The PDK used here is ASAP7 with modified .lib files: the timing, capacitance and power values were changed, while the .lef, .gds and wire RC files are unchanged. All results below are for the modified .lib, and differ from what the original PDK gives.

$ cat src/rtl/vga_capture_pkg.sv
// vga_capture_pkg: default 640x480@60 timing, derived totals, lock FSM states
// and the CRC-16-CCITT constants shared by the capture block and its CRC step.
package vga_capture_pkg;

    // Default timing in pixels / lines
    localparam int H_ACTIVE_DEF    = 640;
    localparam int H_FP_DEF        = 16;
    localparam int H_SYNC_DEF      = 96;
    localparam int H_BP_DEF        = 48;
    localparam int V_ACTIVE_DEF    = 480;
    localparam int V_FP_DEF        = 10;
    localparam int V_SYNC_DEF      = 2;
    localparam int V_BP_DEF        = 33;
    localparam int LOCK_FRAMES_DEF = 2;

    // Derived totals; counters are zeroed on the hsync/vsync falling edge,
    // so the first active pixel sits after sync + back porch.
    localparam int H_TOTAL_DEF = H_ACTIVE_DEF + H_FP_DEF + H_SYNC_DEF + H_BP_DEF;
    localparam int V_TOTAL_DEF = V_ACTIVE_DEF + V_FP_DEF + V_SYNC_DEF + V_BP_DEF;
    localparam int H_START_DEF = H_SYNC_DEF + H_BP_DEF;
    localparam int V_START_DEF = V_SYNC_DEF + V_BP_DEF;

    // Stream qualification states
    typedef enum logic [1:0] {
        ST_SEARCH = 2'd0,
        ST_ALIGN  = 2'd1,
        ST_LOCKED = 2'd2
    } state_e;

    // CRC-16-CCITT
    localparam logic [15:0] CRC_POLY = 16'h1021;
    localparam logic [15:0] CRC_SEED = 16'hFFFF;

endpackage

$ cat src/rtl/vga_crc16.sv
// vga_crc16: one combinational CRC-16-CCITT step over a 12-bit pixel,
// bits consumed MSB first.
module vga_crc16
    import vga_capture_pkg::*;
(
    input  logic [15:0] crc_in,
    input  logic [11:0] data,
    output logic [15:0] crc_out
);

    logic [15:0] c;

    // Twelve serial shifts unrolled into one combinational step
    always_comb begin
        c = crc_in;
        for (int i = 11; i >= 0; i--) begin
            if (c[15] ^ data[i]) begin
                c = {c[14:0], 1'b0} ^ CRC_POLY;
            end else begin
                c = {c[14:0], 1'b0};
            end
        end
        crc_out = c;
    end

endmodule

$ cat src/rtl/vga_capture.sv
// vga_capture: recovers (x, y, rgb) from a VGA hsync/vsync/RGB stream,
// qualifies it with a SEARCH/ALIGN/LOCKED state machine and, when the
// VGA_CAPTURE_CRC_EN macro is defined, computes a CRC-16 over each frame.
module vga_capture
    import vga_capture_pkg::*;
#(
    parameter int H_ACTIVE    = H_ACTIVE_DEF,
    parameter int H_FP        = H_FP_DEF,
    parameter int H_SYNC      = H_SYNC_DEF,
    parameter int H_BP        = H_BP_DEF,
    parameter int V_ACTIVE    = V_ACTIVE_DEF,
    parameter int V_FP        = V_FP_DEF,
    parameter int V_SYNC      = V_SYNC_DEF,
    parameter int V_BP        = V_BP_DEF,
    parameter int LOCK_FRAMES = LOCK_FRAMES_DEF
) (
    input  logic        clk,
    input  logic        rst,
    input  logic        pix_en,
    input  logic        hsync_in,
    input  logic        vsync_in,
    input  logic [11:0] rgb_in,
    output logic        pix_valid,
    output logic [9:0]  pix_x,
    output logic [8:0]  pix_y,
    output logic [11:0] pix_rgb,
    output logic        frame_start,
    output logic        locked,
    output logic        err,
    output logic [15:0] frame_crc,
    output logic        crc_valid
);

    localparam int H_TOTAL = H_ACTIVE + H_FP + H_SYNC + H_BP;
    localparam int V_TOTAL = V_ACTIVE + V_FP + V_SYNC + V_BP;
    localparam int H_START = H_SYNC + H_BP;
    localparam int V_START = V_SYNC + V_BP;

    localparam logic [9:0] H_LAST = 10'(H_TOTAL - 1);
    localparam logic [9:0] V_LAST = 10'(V_TOTAL - 1);
    localparam logic [9:0] H_LO   = 10'(H_START);
    localparam logic [9:0] H_HI   = 10'(H_START + H_ACTIVE - 1);
    localparam logic [9:0] V_LO   = 10'(V_START);
    localparam logic [9:0] V_HI   = 10'(V_START + V_ACTIVE - 1);
    localparam logic [2:0] GOOD_TARGET = 3'(LOCK_FRAMES);

    // Timing recovery state
    logic       hs_prev_q, vs_prev_q;
    logic       vsync_pend_q, vsync_pend_d;
    logic [9:0] h_q, h_d;
    logic [9:0] v_q, v_d;

    // Per-sample decode
    logic hs_edge, vs_edge, boundary;
    logic line_err, frame_err, any_err;
    logic active, pix_fire, first_px, last_px;

    // Lock FSM and registered outputs
    state_e      state_q;
    logic [2:0]  good_q;
    logic        locked_q, err_q;
    logic        pix_valid_q, frame_start_q;
    logic [9:0]  pix_x_q;
    logic [8:0]  pix_y_q;
    logic [11:0] pix_rgb_q;

    // Edge detection, next counter values and error/active decode.
    // Everything here describes the current sample; it only takes effect
    // when pix_en qualifies it.
    always_comb begin
        hs_edge      = ~hsync_in & hs_prev_q;
        vs_edge      = ~vsync_in & vs_prev_q;
        // A vsync edge arms the frame boundary; it lands on the next (or
        // coincident) hsync edge so lines stay whole.
        boundary     = hs_edge & (vsync_pend_q | vs_edge);
        vsync_pend_d = boundary ? 1'b0 : (vsync_pend_q | vs_edge);
        h_d          = hs_edge ? 10'd0 : h_q + 10'd1;
        if (boundary) begin
            v_d = 10'd0;
        end else if (hs_edge) begin
            v_d = v_q + 10'd1;
        end else begin
            v_d = v_q;
        end
        line_err  = hs_edge & (h_q != H_LAST);
        frame_err = boundary & (v_q != V_LAST);
        any_err   = line_err | frame_err;
        active    = (h_d >= H_LO) && (h_d <= H_HI) && (v_d >= V_LO) && (v_d <= V_HI);
        // Active pixels never coincide with an hsync edge, so gating on the
        // current state is equivalent to gating on the post-sample state.
        pix_fire  = pix_en & active & (state_q == ST_LOCKED);
        first_px  = (h_d == H_LO) && (v_d == V_LO);
        last_px   = (h_d == H_HI) && (v_d == V_HI);
    end

    // Horizontal/vertical counters and sync history; frozen while pix_en is low
    always_ff @(posedge clk or posedge rst) begin
        if (rst) begin
            hs_prev_q    <= 1'b1;
            vs_prev_q    <= 1'b1;
            vsync_pend_q <= 1'b0;
            h_q          <= 10'd0;
            v_q          <= 10'd0;
        end else if (pix_en) begin
            hs_prev_q    <= hsync_in;
            vs_prev_q    <= vsync_in;
            vsync_pend_q <= vsync_pend_d;
            h_q          <= h_d;
            v_q          <= v_d;
        end
    end

    // Lock state machine with registered locked/err outputs
    always_ff @(posedge clk or posedge rst) begin
        if (rst) begin
            state_q  <= ST_SEARCH;
            good_q   <= 3'd0;
            locked_q <= 1'b0;
            err_q    <= 1'b0;
        end else begin
            err_q <= 1'b0;
            if (pix_en) begin
                err_q <= any_err & (state_q != ST_SEARCH);
                case (state_q)
                    ST_SEARCH: begin
                        if (boundary) begin
                            state_q <= ST_ALIGN;
                            good_q  <= 3'd0;
                        end
                    end
                    ST_ALIGN: begin
                        // An error on a boundary sample wins: the frame is not counted
                        if (any_err) begin
                            state_q <= ST_SEARCH;
                        end else if (boundary) begin
                            good_q <= good_q + 3'd1;
                            if (good_q + 3'd1 == GOOD_TARGET) begin
                                state_q  <= ST_LOCKED;
                                locked_q <= 1'b1;
                            end
                        end
                    end
                    ST_LOCKED: begin
                        if (any_err) begin
                            state_q  <= ST_SEARCH;
                            locked_q <= 1'b0;
                        end
                    end
                    default: begin
                        state_q  <= ST_SEARCH;
                        locked_q <= 1'b0;
                    end
                endcase
            end
        end
    end

    // Recovered pixel outputs; coordinates/colour hold between valid pixels
    always_ff @(posedge clk or posedge rst) begin
        if (rst) begin
            pix_valid_q   <= 1'b0;
            frame_start_q <= 1'b0;
            pix_x_q       <= 10'd0;
            pix_y_q       <= 9'd0;
            pix_rgb_q     <= 12'd0;
        end else begin
            pix_valid_q   <= pix_fire;
            frame_start_q <= pix_fire & first_px;
            if (pix_fire) begin
                pix_x_q   <= h_d - H_LO;
                pix_y_q   <= 9'(v_d - V_LO);
                pix_rgb_q <= rgb_in;
            end
        end
    end

    assign pix_valid   = pix_valid_q;
    assign pix_x       = pix_x_q;
    assign pix_y       = pix_y_q;
    assign pix_rgb     = pix_rgb_q;
    assign frame_start = frame_start_q;
    assign locked      = locked_q;
    assign err         = err_q;

`ifdef VGA_CAPTURE_CRC_EN
    logic [15:0] crc_q, crc_base, crc_next, frame_crc_q;
    logic        last_q, crc_valid_q;

    // Restart from the seed on pixel (0,0) so a frame never inherits history
    assign crc_base = first_px ? CRC_SEED : crc_q;

    vga_crc16 u_crc (
        .crc_in  (crc_base),
        .data    (rgb_in),
        .crc_out (crc_next)
    );

    // Running CRC over valid pixels; published the clk after the last pixel
    always_ff @(posedge clk or posedge rst) begin
        if (rst) begin
            crc_q       <= 16'd0;
            last_q      <= 1'b0;
            frame_crc_q <= 16'd0;
            crc_valid_q <= 1'b0;
        end else begin
            last_q      <= pix_fire & last_px;
            crc_valid_q <= last_q;
            if (pix_fire) begin
                crc_q <= crc_next;
            end
            if (last_q) begin
                frame_crc_q <= crc_q;
            end
        end
    end

    assign frame_crc = frame_crc_q;
    assign crc_valid = crc_valid_q;
`else
    assign frame_crc = 16'd0;
    assign crc_valid = 1'b0;
`endif

endmodule

$ cat config.mk
export PLATFORM = asap7
export DESIGN_NAME = vga_capture
export DESIGN_NICKNAME = d
export VERILOG_FILES = /design/src/rtl/vga_capture_pkg.sv /design/src/rtl/vga_crc16.sv /design/src/rtl/vga_capture.sv
export SDC_FILE = /design/constraint.sdc
export NUM_CORES = 1
export LEC_CHECK = 0
export ABC_AREA = 1
export BUFFER_PORTS_ARGS = -buffer_cell BUFx2_ASAP7_75t_R
export CAP_MARGIN = 25
export CORE_ASPECT_RATIO = 1.25
export CORE_MARGIN = 1.2
export CORE_UTILIZATION = 59
export CORNER = TC
export CTS_CLUSTER_SIZE = 16
export DETAILED_ROUTE_END_ITERATION = 10
export GPL_TIMING_DRIVEN = 1
export PLACE_DENSITY = 0.83
export SYNTH_ARGS = -nofsm -noshare
export SYNTH_HDL_FRONTEND = slang
export SYNTH_SLANG_ARGS = --single-unit
export TC_NLDM_LIB_FILES = /design/modified/asap7sc7p5t_AO_RVT_TT_nldm_211120.lib /design/modified/asap7sc7p5t_INVBUF_RVT_TT_nldm_220122.lib /design/modified/asap7sc7p5t_OA_RVT_TT_nldm_211120.lib /design/modified/asap7sc7p5t_SIMPLE_RVT_TT_nldm_211120.lib /design/modified/asap7sc7p5t_SEQ_RVT_TT_nldm_220123.lib
export TNS_END_PERCENT = 10
$ cat constraint.sdc
# times in ps, capacitances in fF
create_clock -name clk -period 270 [get_ports clk]
set_input_delay 13.5 -clock clk [delete_from_list [all_inputs] [get_ports clk]]
set_output_delay 13.5 -clock clk [all_outputs]
set_load 1 [all_outputs]
$ cat asap7_excerpts/config.mk
# Some lines of asap7/config.mk
# A value set with ?= is a default, which the design's own settings replace.
export DONT_USE_CELLS          = *x1p*_ASAP7* *xp*_ASAP7*
export DONT_USE_CELLS          += SDF* ICG*
export IO_PLACER_H             ?= M4
export IO_PLACER_V             ?= M5
export MIN_ROUTING_LAYER       ?= M2
export MIN_CLK_ROUTING_LAYER   ?= M4
export MAX_ROUTING_LAYER       ?= M7
$ cat asap7_excerpts/tech.lef
# Some lines of asap7/lef/asap7_tech_1x_201209.lef
LAYER M1
  TYPE ROUTING ;
  DIRECTION VERTICAL ;
  PITCH 0.036 ;
  WIDTH 0.018 ;
END M1
LAYER M2
  TYPE ROUTING ;
  DIRECTION HORIZONTAL ;
  WIDTH 0.018 ;
  PITCH 0.045 0.036 ;
END M2
LAYER M3
  TYPE ROUTING ;
  DIRECTION VERTICAL ;
  PITCH 0.036 ;
  WIDTH 0.018 ;
END M3
LAYER M4
  TYPE ROUTING ;
  DIRECTION HORIZONTAL ;
  PITCH 0.048 ;
  WIDTH 0.024 ;
END M4
LAYER M5
  TYPE ROUTING ;
  DIRECTION VERTICAL ;
  PITCH 0.048 ;
  WIDTH 0.024 ;
END M5
LAYER M6
  TYPE ROUTING ;
  DIRECTION HORIZONTAL ;
  PITCH 0.064 ;
  WIDTH 0.032 ;
END M6
LAYER M7
  TYPE ROUTING ;
  DIRECTION VERTICAL ;
  PITCH 0.064 ;
  WIDTH 0.032 ;
  TYPE ROUTING ;
  DIRECTION VERTICAL ;
END M7
# Some lines of asap7/lef/asap7sc7p5t_28_R_1x_220121a.lef
SITE asap7sc7p5t
  CLASS CORE ;
  SIZE 0.054 BY 0.270 ;
END asap7sc7p5t
$ cat asap7_excerpts/setRC.tcl
# Some lines of asap7/setRC.tcl
# Resistance in kohm and capacitance in fF, per um of wire. Final timing uses extracted values instead.
set_layer_rc -layer M2 -resistance 4.62311E-02 -capacitance 1.84542E-01
set_layer_rc -layer M3 -resistance 3.63251E-02 -capacitance 1.53955E-01
set_layer_rc -layer M4 -resistance 2.03083E-02 -capacitance 1.89434E-01
set_layer_rc -layer M5 -resistance 1.93005E-02 -capacitance 1.71593E-01
set_layer_rc -layer M6 -resistance 1.18619E-02 -capacitance 1.76146E-01
set_layer_rc -layer M7 -resistance 1.25311E-02 -capacitance 1.47030E-01
set_wire_rc -signal -resistance 3.23151E-02 -capacitance 1.73323E-01
set_wire_rc -clock -resistance 5.13971E-02 -capacitance 1.44549E-01
$ cat asap7_excerpts/modified/cells.lib
/* Modified .lib (not the original ASAP7 values) */
/* Excerpt of the modified library that the flow read. Cells: for some kinds of gate, the type with
   the most total area after synthesis of run 1. Some cells of the worst setup path after layout of
   run 1 are included. Delay tables are given for some arcs of that path, cut to the rows and
   columns near its slews and loads. Of an arc's conditions, only those that set its delay on the
   path are kept. Further tables are examples, with their first few index points only. Units and
   nominal conditions, the same in each file, are given once. Other cells, attributes and tables are
   omitted. */
/* /design/modified/asap7sc7p5t_AO_RVT_TT_nldm_211120.lib (modified) */
library (asap7sc7p5t_AO_RVT_TT_nldm_211120) {
  delay_model : table_lookup;
  capacitive_load_unit (1,ff);
  leakage_power_unit : "1pW";
  time_unit : "1ps";
  voltage_unit : "1V";
  nom_voltage : 0.7;
  lu_table_template (delay_template_7x7_x1) {
    variable_1 : input_net_transition;
    variable_2 : total_output_net_capacitance;
  }
  cell (AO21x1_ASAP7_75t_R) {
    area : 0.08748;
    leakage_power () {
      value : 158.946;
    }
    pin (Y) {
      direction : output;
      function : "(A1 * A2) + (B)";
      timing () {
        related_pin : "A1";
        timing_sense : positive_unate;
        timing_type : combinational;
        cell_rise (delay_template_7x7_x1) {
          index_1 ("5, 10, 20");
          index_2 ("0.72, 1.44, 2.88");
          values ( \
            "15.8188, 18.9236, 24.5654", \
            "16.8699, 19.9732, 25.6098", \
            "18.8007, 21.9073, 27.5553" \
          );
        }
      }
    }
    pin (A1) {
      direction : input;
      capacitance : 0.567145;
    }
    pin (A2) {
      direction : input;
      capacitance : 0.58142;
    }
    pin (B) {
      direction : input;
      capacitance : 0.582152;
    }
  }
}
/* /design/modified/asap7sc7p5t_INVBUF_RVT_TT_nldm_220122.lib (modified) */
library (asap7sc7p5t_INVBUF_RVT_TT_nldm_211120) {
  lu_table_template (delay_template_7x7_x1) {
    variable_1 : input_net_transition;
    variable_2 : total_output_net_capacitance;
  }
  power_lut_template (power_template_7x7_x1) {
    variable_1 : input_transition_time;
    variable_2 : total_output_net_capacitance;
  }
  cell (BUFx2_ASAP7_75t_R) {
    area : 0.0729;
    leakage_power () {
      value : 283.766;
    }
    pin (Y) {
      direction : output;
      function : "A";
    }
    pin (A) {
      direction : input;
      capacitance : 0.731962;
    }
  }
  cell (BUFx8_ASAP7_75t_R) {
    area : 0.17496;
    pin (Y) {
      direction : output;
      function : "A";
      timing () {
        related_pin : "A";
        timing_sense : positive_unate;
        timing_type : combinational;
        cell_rise (delay_template_7x7_x1) {
          index_1 ("5, 10, 20, 40");
          index_2 ("46.08, 92.16");
          values ( \
            "29.0195, 44.1699", \
            "30.0895, 45.2442", \
            "32.3786, 47.5185", \
            "36.5469, 51.6908" \
          );
        }
      }
    }
    pin (A) {
      direction : input;
      capacitance : 1.1673;
    }
  }
  cell (INVx1_ASAP7_75t_R) {
    area : 0.04374;
    leakage_power () {
      value : 120.223;
    }
    pin (Y) {
      direction : output;
      function : "!A";
      timing () {
        related_pin : "A";
        timing_sense : negative_unate;
        timing_type : combinational;
        cell_rise (delay_template_7x7_x1) {
          index_1 ("10, 20, 40, 80");
          index_2 ("1.44, 2.88");
          values ( \
            "7.43418, 11.0803", \
            "9.7719, 13.5453", \
            "13.2471, 18.0711", \
            "17.9989, 24.794" \
          );
        }
      }
      internal_power () {
        related_pin : "A";
        rise_power (power_template_7x7_x1) {
          index_1 ("5, 10, 20");
          index_2 ("0.72, 1.44");
          values ( \
            "0.156833, 0.160937", \
            "0.149946, 0.153817", \
            "0.147531, 0.149978" \
          );
        }
      }
    }
    pin (A) {
      direction : input;
      capacitance : 0.867899;
    }
  }
}
/* /design/modified/asap7sc7p5t_OA_RVT_TT_nldm_211120.lib (modified) */
library (asap7sc7p5t_OA_RVT_TT_nldm_211120) {
  lu_table_template (delay_template_7x7_x1) {
    variable_1 : input_net_transition;
    variable_2 : total_output_net_capacitance;
  }
  cell (OAI21x1_ASAP7_75t_R) {
    area : 0.11664;
    leakage_power () {
      value : 240.946;
    }
    pin (Y) {
      direction : output;
      function : "(!A1 * !A2) + (!B)";
      timing () {
        related_pin : "A1";
        timing_sense : negative_unate;
        timing_type : combinational;
        cell_rise (delay_template_7x7_x1) {
          index_1 ("5, 10, 20");
          index_2 ("0.72, 1.44, 2.88");
          values ( \
            "8.67854, 11.0724, 15.8232", \
            "9.95282, 12.3707, 17.1515", \
            "12.596, 15.1393, 19.9368" \
          );
        }
      }
    }
    pin (A1) {
      direction : input;
      capacitance : 1.1124;
    }
    pin (A2) {
      direction : input;
      capacitance : 0.952497;
    }
    pin (B) {
      direction : input;
      capacitance : 1.25069;
    }
  }
}
/* /design/modified/asap7sc7p5t_SIMPLE_RVT_TT_nldm_211120.lib (modified) */
library (asap7sc7p5t_SIMPLE_RVT_TT_nldm_211120) {
  lu_table_template (delay_template_7x7_x1) {
    variable_1 : input_net_transition;
    variable_2 : total_output_net_capacitance;
  }
  power_lut_template (power_template_7x7_x1) {
    variable_1 : input_transition_time;
    variable_2 : total_output_net_capacitance;
  }
  cell (AND3x1_ASAP7_75t_R) {
    area : 0.08748;
    leakage_power () {
      value : 180.36;
    }
    pin (Y) {
      direction : output;
      function : "(A * B * C)";
      timing () {
        related_pin : "A";
        timing_sense : positive_unate;
        timing_type : combinational;
        cell_rise (delay_template_7x7_x1) {
          index_1 ("5, 10, 20");
          index_2 ("0.72, 1.44");
          values ( \
            "20.808, 24.4013", \
            "22.039, 25.6773", \
            "24.7618, 28.2955" \
          );
        }
      }
    }
    pin (A) {
      direction : input;
      capacitance : 0.654628;
    }
    pin (B) {
      direction : input;
      capacitance : 0.613847;
    }
    pin (C) {
      direction : input;
      capacitance : 0.613042;
    }
  }
  cell (NAND2x1_ASAP7_75t_R) {
    area : 0.08748;
    leakage_power () {
      value : 133.204;
    }
    pin (Y) {
      direction : output;
      function : "(!A) + (!B)";
    }
    pin (A) {
      direction : input;
      capacitance : 1.29714;
    }
    pin (B) {
      direction : input;
      capacitance : 1.29733;
    }
  }
  cell (NAND2x2_ASAP7_75t_R) {
    area : 0.1458;
    pin (Y) {
      direction : output;
      function : "(!A) + (!B)";
      timing () {
        related_pin : "B";
        timing_sense : negative_unate;
        timing_type : combinational;
        cell_rise (delay_template_7x7_x1) {
          index_1 ("20, 40");
          index_2 ("2.88, 5.76");
          values ( \
            "16.2425, 21.8893", \
            "21.7405, 28.8788" \
          );
        }
      }
    }
    pin (A) {
      direction : input;
      capacitance : 2.51789;
    }
    pin (B) {
      direction : input;
      capacitance : 2.67177;
    }
  }
  cell (NOR2x1_ASAP7_75t_R) {
    area : 0.08748;
    leakage_power () {
      value : 106.682;
    }
    pin (Y) {
      direction : output;
      function : "(!A * !B)";
      timing () {
        related_pin : "B";
        timing_sense : negative_unate;
        timing_type : combinational;
        cell_fall (delay_template_7x7_x1) {
          index_1 ("5, 10, 20");
          index_2 ("2.88, 5.76");
          values ( \
            "8.38236, 13.7238", \
            "9.37354, 14.6939", \
            "11.3242, 16.7004" \
          );
        }
      }
      internal_power () {
        related_pin : "B";
        rise_power (power_template_7x7_x1) {
          index_1 ("5, 10");
          index_2 ("0.72, 1.44");
          values ( \
            "0.321594, 0.327897", \
            "0.311398, 0.321096" \
          );
        }
      }
    }
    pin (A) {
      direction : input;
      capacitance : 1.11151;
    }
    pin (B) {
      direction : input;
      capacitance : 1.12907;
    }
  }
  cell (OR2x2_ASAP7_75t_R) {
    area : 0.08748;
    leakage_power () {
      value : 303.376;
    }
    pin (Y) {
      direction : output;
      function : "(A) + (B)";
      timing () {
        related_pin : "A";
        timing_sense : positive_unate;
        timing_type : combinational;
        cell_rise (delay_template_7x7_x1) {
          index_1 ("5, 10, 20");
          index_2 ("1.44, 2.88");
          values ( \
            "15.6997, 18.5624", \
            "17.1966, 20.0729", \
            "20.054, 22.8931" \
          );
        }
      }
    }
    pin (A) {
      direction : input;
      capacitance : 0.613128;
    }
    pin (B) {
      direction : input;
      capacitance : 0.630124;
    }
  }
  cell (TIEHIx1_ASAP7_75t_R) {
    area : 0.04374;
    leakage_power () {
      value : 1.63968;
    }
    pin (H) {
      direction : output;
      function : "1";
    }
  }
  cell (XOR2x2_ASAP7_75t_R) {
    area : 0.16038;
    leakage_power () {
      value : 294.333;
    }
    pin (Y) {
      direction : output;
      function : "(A * !B) + (!A * B)";
      timing () {
        related_pin : "A";
        timing_sense : negative_unate;
        timing_type : combinational;
        when : "B";
        cell_rise (delay_template_7x7_x1) {
          index_1 ("10, 20, 40");
          index_2 ("1.44, 2.88, 5.76");
          values ( \
            "19.9409, 22.1858, 26.0335", \
            "21.8619, 24.0829, 27.9239", \
            "24.9189, 27.1621, 31.006" \
          );
        }
      }
    }
    pin (A) {
      direction : input;
      capacitance : 1.04055;
    }
    pin (B) {
      direction : input;
      capacitance : 1.0984;
    }
  }
}
/* /design/modified/asap7sc7p5t_SEQ_RVT_TT_nldm_220123.lib (modified) */
library (asap7sc7p5t_SEQ_RVT_TT_nldm_220123) {
  lu_table_template (delay_template_7x7) {
    variable_1 : input_net_transition;
    variable_2 : total_output_net_capacitance;
  }
  power_lut_template (passive_power_template_7x1) {
    variable_1 : input_transition_time;
  }
  cell (DFFASRHQNx1_ASAP7_75t_R) {
    area : 0.37908;
    leakage_power () {
      value : 473.23;
    }
    pin (QN) {
      direction : output;
      function : "IQN";
      timing () {
        related_pin : "CLK";
        timing_sense : non_unate;
        timing_type : rising_edge;
        cell_rise (delay_template_7x7) {
          index_1 ("10, 20");
          index_2 ("2.88, 5.76");
          values ( \
            "44.7094, 54.1617", \
            "46.9629, 56.412" \
          );
        }
      }
    }
    pin (CLK) {
      direction : input;
      capacitance : 0.573995;
      internal_power () {
        when : "(!D * !RESETN * !SETN * !QN)";
        rise_power (passive_power_template_7x1) {
          index_1 ("5, 10");
          values ( \
            "0.440573, 0.435778" \
          );
        }
      }
    }
    pin (D) {
      direction : input;
      capacitance : 0.696482;
    }
    pin (RESETN) {
      direction : input;
      capacitance : 0.91734;
    }
    pin (SETN) {
      direction : input;
      capacitance : 1.33852;
    }
    ff (IQN,IQNN) {
      clear : "!SETN";
      clocked_on : "CLK";
      next_state : "!D";
      preset : "!RESETN";
    }
  }
}
(results with the modified .lib)
== Use of the excerpt's cells after synthesis of run 1 ==
{| class="wikitable"
|+ Cells by type
! library cell !! count !! total area (um^2)
|-
| DFFASRHQNx1 || 63 || 23.882
|-
| NOR2x1 || 142 || 12.422
|-
| INVx1 || 82 || 3.587
|-
| XOR2x2 || 15 || 2.406
|-
| AO21x1 || 24 || 2.100
|-
| BUFx2 || 23 || 1.677
|-
| OAI21x1 || 12 || 1.400
|-
| AND3x1 || 7 || 0.612
|-
| NAND2x1 || 7 || 0.612
|-
| NAND2x2 || 2 || 0.292
|-
| OR2x2 || 1 || 0.087
|-
| TIEHIx1 || 1 || 0.044
|-
| other types (14) || 108 || 14.711
|-
| total || 487 || 63.831
|}

== Slew, load and delay along the final worst setup path of run 1 ==
With extracted wires. A load is pins plus wire; the timer also models wire resistance, so a delay can differ from the table's value at that load.

* Path kind: flip-flop to flip-flop
* Launch clock arrival: 41.1 ps

{| class="wikitable"
|+ Arc by arc
! library cell !! timing arc !! edges !! wire delay to the input (ps) !! slew at the input (ps) !! fanout !! output load (fF) !! cell delay (ps) !! arrival at the output (ps)
|-
| DFFASRHQNx1 || CLK to QN || rise to rise || 0.0 || 15.5 || 2 || 3.05 || 46.4 || 87.5
|-
| NOR2x2 || A to Y || rise to fall || 0.2 || 27.7 || 5 || 7.62 || 14.8 || 102.5
|-
| NAND2x2 || B to Y || fall to rise || 1.5 || 20.8 || 4 || 5.63 || 21.5 || 125.5
|-
| BUFx3 || A to Y || rise to rise || 0.9 || 31.8 || 1 || 1.68 || 15.2 || 141.7
|-
| NOR3x1 || A to Y || rise to fall || 0.2 || 6.5 || 1 || 1.15 || 6.0 || 147.8
|-
| XOR2x2 || A to Y || fall to rise || 0.1 || 13.5 || 1 || 1.41 || 20.5 || 168.5
|-
| NOR2x1 || B to Y || rise to fall || 0.1 || 7.6 || 4 || 4.75 || 11.9 || 180.5
|-
| INVx1 || A to Y || fall to rise || 0.8 || 22.9 || 2 || 2.85 || 14.0 || 195.3
|-
| NOR2x2 || A to Y || rise to fall || 0.1 || 19.2 || 4 || 5.04 || 11.1 || 206.6
|-
| NOR3x1 || B to Y || fall to rise || 0.4 || 13.9 || 2 || 2.42 || 11.7 || 218.6
|-
| NOR2x1 || A to Y || rise to fall || 0.2 || 17.2 || 1 || 1.69 || 9.3 || 228.1
|-
| INVx2 || A to Y || fall to rise || 0.1 || 10.6 || 2 || 3.59 || 8.1 || 236.3
|-
| BUFx8 || A to Y || rise to rise || 0.1 || 11.9 || 30 || 47.60 || 28.3 || 264.6
|-
| NOR3x1 || A to Y || rise to fall || 5.2 || 45.0 || 1 || 1.61 || 12.9 || 282.7
|-
| NOR2x1 || A to Y || fall to rise || 0.2 || 14.7 || 1 || 1.21 || 8.1 || 290.9
|}

* Data arrival time: 291.1 ps
* Required time: 298.9 ps
* Slack: 7.8 ps

(results with the modified .lib)
==> summary.md, run 1 <==
| Metric | Value |
|---|---|
| Slew of the pin with the lowest slew margin | 133.3 ps |
| Clock Tree Buf Depth | 2 |
| Cells after DPL | 681 |
| Ys async rst share | 100.0% |
| Htree depth | 3 |
| Global-route wire length before repair | 1789 um |
| Die W | 11.70 um |
| Area occupied by multi-input gates | 33.23 um2 |
| Fmax | 3.814 GHz |
| FF-to-FF path depth | 14 |
| Relative slew slack | 58.36% |
| Max-slew violations | 0 |
| Critical Path End Type | flip-flop |
| R2r setup slk | 8 ps |
| P_leak | 82.19 nW |
| Synthesized flop and latch total | 63 |
| Synth Instances | 487 |
| Reg2reg end | pix_rgb[2] |
| Final wirelength | 1080 um |
| Stages on worst setup path | 14 |
| Post-route clock skew | 3.089 ps |
| Layout Cells excl Fill | 732 |
| Most frequent cells after synthesis | 142 x NOR2x1, 82 x INVx1, 63 x DFFASRHQNx1 |
| Power Total | 1.803 mW |
| Worst EP required | 299 ps |
| Leading area contributor after synthesis | DFFASRHQNx1 |
| CTS tree | built |
| # IOs | 69 |
| Starting Density | 60.96% |
| Via-per-instance ratio | 5.673 |
| FILL cells | 538 |
| Clock-pin slew on the worst setup and hold paths | 17 ps |
| Period utilisation layout | 97.11% |
| Clock root buffer master | BUFx4 |
| Via count | 4153 |
| Worst Hold Class | in2async |
| Yosys top cell area share | 37.41% |
| Post-DP HPWL | 806.2 um |
| Seq. cell area | 23.88 um2 |
| Register area share after synthesis | 37.41% |
| DR WL/cell | 1.475 um |
| Post-DP Area | 72.10 um2 |
| Clock Sinks | 63 |
| Drt pass-1 iters | 2 |
| Main synth FF type | DFFASRHQNx1 |
| DIE AREA | 164.2 um2 |
| Number of diodes | 0 |
| Peak supply drop | 10.41 mV |
| Overall Global Routing Usage | 8.200% |
| Final setup TNS | 0 ps |
| IO buf count | 51 |
| Cell with the most instances after synthesis | NOR2x1 |
| DRC | 0 |
| Core footprint | 104.7 um2 |
| DR iter-0 viols | 88 |
| Top cells by area, synth | DFFASRHQNx1 37%, NOR2x1 19%, NOR3x1 14% |
| Share of cells above drive strength 1 | 25.46% |
| Remaining antenna violation count | 0 |
| Max Cap Viol | 0 |
| Die Ht | 14.03 um |
| CTS buffer count | 9 |
| Hold_ws | 2.083 ps |
| Unique masters post-synth | 26 |
| Final setup vio count | 0 |
| Crit path kind | reg2reg |
| Final min period | 262.2 ps |
| Largest net degree at the start of global routing | 37 |
| Critical path origin | hs_prev_q |
| Area growth from synthesis to layout | 19.99% |
| Final hold vios | 0 |
| Startpoint Class | flip-flop |
| Top Family by Delay on Critical Path | simple AND/OR/NAND/NOR gates |
| Syn. warnings | 1 |
| Setup crit end | pix_rgb[2] |
| Clock latency on the worst-skew pair | 42 ps |
| Final #Nets | 660 |
| Grt ovf | 0 |
| Row count | 42 |
| Average size of a mapped cell | 0.1311 um2 |
| Cell area after layout | 76.59 um2 |
| Status | completed |
| Synth Cell Area | 63.83 um2 |
| Worst path bufs/invs | 4 |
| CP arrival | 291 ps |
| Power Dens Cells | 23540 nW/um2 |
| Vias in the first global route | 4095 |
| Slowest library cell on the worst path | DFFASRHQNx1 |
| RR Startpoint | hs_prev_q |
| RePlAce Congestion | 0.5209 |
| Crit-path max cell delay | 46 ps |
| Crit path max fanout | 30 |
| Cells along the critical path | NOR2x2, NAND2x2, BUFx3, NOR3x1, XOR2x2, NOR2x1, INVx1, NOR2x2, NOR3x1, NOR2x1, INVx2, BUFx8, NOR3x1, NOR2x1 |
## how the worst min path moves through the flow
| stage | from | to | slack (ps) | cells past startpoint |
|---|---|---|---|---|
| after global routing | hsync_in | hs_prev_q | 2 | 3 |
| after floorplan | rgb_in[0] | pix_rgb[0] | 18 | 2 |
| after global placement | rgb_in[2] | pix_rgb[2] | 29 | 3 |
| after detailed placement | rgb_in[0] | pix_rgb[0] | 30 | 3 |
| after CTS | vsync_in | vs_prev_q | 0.8 | 3 |
| final | rst | pix_rgb[0] | 2 | 2 |
## layout by cell type, fill, tap and decap left out, types with 9 or more instances in the layout
master       netlist  layout
NOR2x1           142     142
INVx1             82      79
BUFx2             23      79
DFFASRHQNx1       63      63
TIEHIx1            1      63
NOR3x1            55      55
AO21x1            24      24
BUFx3              6      18
TIELOx1            1      17
XOR2x2            15      15
OAI21x1           12      12
INVx2              4      10
AOI21x1           10      10
OA21x2             9       9
BUFx4              0       9
## kinds of logic after synthesis
family                 share of synthesized area, %
flip-flops                                    37.41
buffers and inverters                         10.39
other                                        0.1370
AO/OA/AOI/OAI                                 8.954
AND/OR/NAND/NOR                               38.33
XOR/XNOR                                      4.774
## metrics by stage
stage,util [%],setup slack [ps]
floorplan,-,21.79
global placement,68.85,7.919
detailed placement,68.85,5.494
CTS,72.24,1.961
global route,73.14,-0.9494
finish,73.14,7.796
## layout make-up
type | instances | area share, %
Inverter | 86 | 5.045
Timing Repair Buffer | 101 | 10.47
Clock inverter | 5 | 0.4378
Tap cell | 84 | 3.198
Sequential cell | 63 | 31.18
Multi-Input combinational cell | 302 | 43.38
Clock buffer | 11 | 1.713
Tie cell | 80 | 4.569
## routing by layer
layer | share of wire [%] | up-vias | track usage (%) | wire length [um]
M1 | - | 1701 | - | -
M2 | 36 | 2234 | 16.87 | 388
M3 | 53 | 176 | 18.05 | 577
M4 | 7.7 | 42 | 2.322 | 83
M5 | 2.9 | 0 | 2.475 | 31
M6 | 0 | 0 | 0 | 0
M7 | 0 | - | 0 | 0
## state kept, by name (all words and copies together), names as in the netlist
register	flops
pix_valid	1
hs_prev_q	1
v_q	10
vs_prev_q	1
locked	1
h_q	10
err	1
good_q	3
pix_rgb	12
pix_y	9
pix_x	10
state_q	2
vsync_pend_q	1
frame_start	1
## power breakdown
part           total [mW]  switching [mW]  internal (mW)
clock network       0.301           0.125          0.176
logic               0.812           0.397          0.415
registers           0.690          0.0681          0.622
total                1.80           0.590           1.21
## repair_timing
action,in CTS,in global routing
setup buffers,0,8
gates resized for setup,0,7
setup endpoints to repair,0,32
hold buffers,26,1
endpoints found under the hold margin,14,1
(Power assumes the default switching activity.)
==> run 2, diff against run 1 <==
==> constraint.sdc (replaced) <==
# times in ps, capacitances in fF
create_clock -name clk -period 280 [get_ports clk]
set_input_delay 14 -clock clk [delete_from_list [all_inputs] [get_ports clk]]
set_output_delay 14 -clock clk [all_outputs]
set_load 1 [all_outputs]
(results with the modified .lib)
==> run 2 against run 1 <==
Effect of this change:
- flip-flop and latch count unchanged
- clock power increased by 7.0%
- critical path depth shrank 1
- critical endpoint is now pix_rgb[3]
==> summary.md, run 2 (synthesized netlist as in run 1, its figures left out) <==
| Metric | Value |
|---|---|
| Status | completed |
| Seq. cell area | 23.88 um2 |
| Final #Nets | 657 |
| Relative slew slack | 69.49% |
| Starting Density | 60.96% |
| Largest net degree at the start of global routing | 46 |
| Clock Tree Buf Depth | 2 |
| FILL cells | 515 |
| Row count | 42 |
| Htree depth | 3 |
| Part of the power in combinational logic | 43.7% |
| Die W | 11.70 um |
| Die Ht | 14.03 um |
| DR WL/cell | 1.492 um |
| Peak supply drop | 12.31 mV |
| Fmax | 3.684 GHz |
| RePlAce Congestion | 0.5313 |
| Worst EP required | 309 ps |
| Area growth from synthesis to layout | 19.62% |
| P_leak | 81.93 nW |
| Most frequent cells in the layout | 142 x NOR2x1, 81 x INVx1, 79 x BUFx2, 63 x DFFASRHQNx1, 63 x TIEHIx1 |
| Crit path max fanout | 30 |
| Worst Hold Class | in2async |
| Sw Share | 31.85% |
| Final hold vios | 0 |
| CP arrival | 300 ps |
| Via-per-instance ratio | 5.831 |
| Power Dens Cells | 23020 nW/um2 |
| Clock-pin slew on the worst setup and hold paths | 16 ps |
| CTS tree | built |
| Post-route clock skew | 2.832 ps |
| Switching power | 0.5597 mW |
| Remaining antenna violation count | 0 |
| DIE AREA | 164.2 um2 |
| Clock root buffer master | BUFx4 |
| Final setup vio count | 0 |
| Post-cts resize count | 0 |
| Final wirelength | 1086 um |
| Global-route wire length before repair | 1827 um |
| Area occupied by multi-input gates | 33.23 um2 |
| Max Cap Viol | 0 |
| Max-slew violations | 0 |
| Max reg flops | 12 |
| Clock latency on the worst-skew pair | 41 ps |
| Routed length on M4 | 91 um |
| CTS buffer count | 9 |
| Via count | 4245 |
| Power Total | 1.757 mW |
| Clock Power Share | 18.3% |
| Core footprint | 104.7 um2 |
| DRC | 0 |
| Wl on M2 | 371 um |
| Slew of the pin with the lowest slew margin | 97.62 ps |
| Number of diodes | 0 |
| # IOs | 69 |
| Period utilisation layout | 96.95% |
| RSZ-0062 raised after global routing | false |
| Post-DP HPWL | 843.9 um |
| Share of cells above drive strength 1 | 24.69% |
| Clock Sinks | 63 |
| DR iter-0 viols | 47 |
| Overall Global Routing Usage | 8.451% |
| Crit path kind | reg2reg |
| M3 routed WL | 589 um |
| Sequential share of power | 38.0% |
| Most common cell after layout, fill and taps aside | NOR2x1 |
| Cell-internal power | 1.198 mW |
| Vias in the first global route | 4079 |
| Startpoint Class | flip-flop |
| Drt pass-1 iters | 3 |
| Critical Path End Type | flip-flop |
| Grt ovf | 0 |
| Final min period | 271.5 ps |
| IO buf count | 51 |
| Final setup TNS | 0 ps |
==> run 2: cell types whose count changed in the layout (fill, tap and decap cells not counted), sizes merged <==
cell / previous run / this run
INV: 91 / 88
BUF: 112 / 111
==> run 2: stage by stage <==
step / worst slack [ps] / instance area, um2 / hold WS, ps / cells / utilization, %
2_1_floorplan: 31.79 / 67.24 / 18.58 / 565 / -
3_3_place_gp: 17.14 / 72.16 / 29.97 / 681 / 68.91
3_5_place_dp: 11.22 / 72.16 / 30.34 / 681 / 68.91
4_1_cts: 7.963 / 75.92 / 0.8558 / 723 / 72.50
5_1_grt: 1.745 / 76.36 / 0.4781 / 728 / 72.92
6_report: 8.533 / 76.36 / 1.313 / 728 / 72.92
==> run 2: per-layer routing <==
metal	global-route usage (%)	up-vias	share of wire (%)
M6	0	0	0
M3	18.51	205	54
M2	17.39	2310	34
M1	-	1694	-
M7	0	-	0
M4	2.468	36	8.4
M5	2.575	0	3.0
==> run 2: path summary, 6_finish.rpt <==
check,startpoint,to,slack (ps),depth (start not counted)
min reg2reg,pix_x[9],pix_x[9],41,1
max,hs_prev_q,pix_rgb[3],9,13
max in group asynchronous,rst,hs_prev_q,202,4
min,rst,pix_x[1],1,3
min in group clk,vsync_in,vs_prev_q,3,3
max reg2reg,hs_prev_q,pix_rgb[3],9,13
==> run 2: repair_timing <==
action / in CTS / in global routing
endpoints found under the setup margin: 0 / 13
setup buffers: 0 / 5
endpoints found under the hold margin: 38 / 0
hold buffers: 27 / 0
==> run 2: cell type report <==
| cell class | count | area share [%] |
|---|---|---|
| clock inverters | 2 | 0.1719 |
| clock buffers | 13 | 2.177 |
| multi-input cells | 302 | 43.52 |
| inverters | 86 | 5.022 |
| well taps | 84 | 3.208 |
| tie cells | 80 | 4.583 |
| flip-flops and latches | 63 | 31.28 |
| repair buffers | 98 | 10.04 |
==> run 2: power by group through the flow <==
| stage | clock network [mW] | logic [mW] | registers (mW) |
|---|---|---|---|
| after detailed placement | 0 | 0.756 | 0.677 |
| after global placement | 0 | 0.748 | 0.675 |
| after floorplan | 0 | 0.581 | 0.672 |
| final | 0.322 | 0.768 | 0.668 |
| after CTS | 0.325 | 0.770 | 0.668 |
| after global routing | 0.335 | 0.800 | 0.673 |
==> run 2: critical path, cell delays in order (launching register included) <==
cell	delay [ps]
DFFASRHQNx1	48
NOR2x2	16
NAND2x2	25
NOR2x1	9
XOR2x2	21
AOI21x1	18
NOR2x1	16
NOR2x2	11
NOR3x1	12
NOR2x1	9
INVx2	8
BUFx6f	25
NOR3x1	14
NOR2x1	7
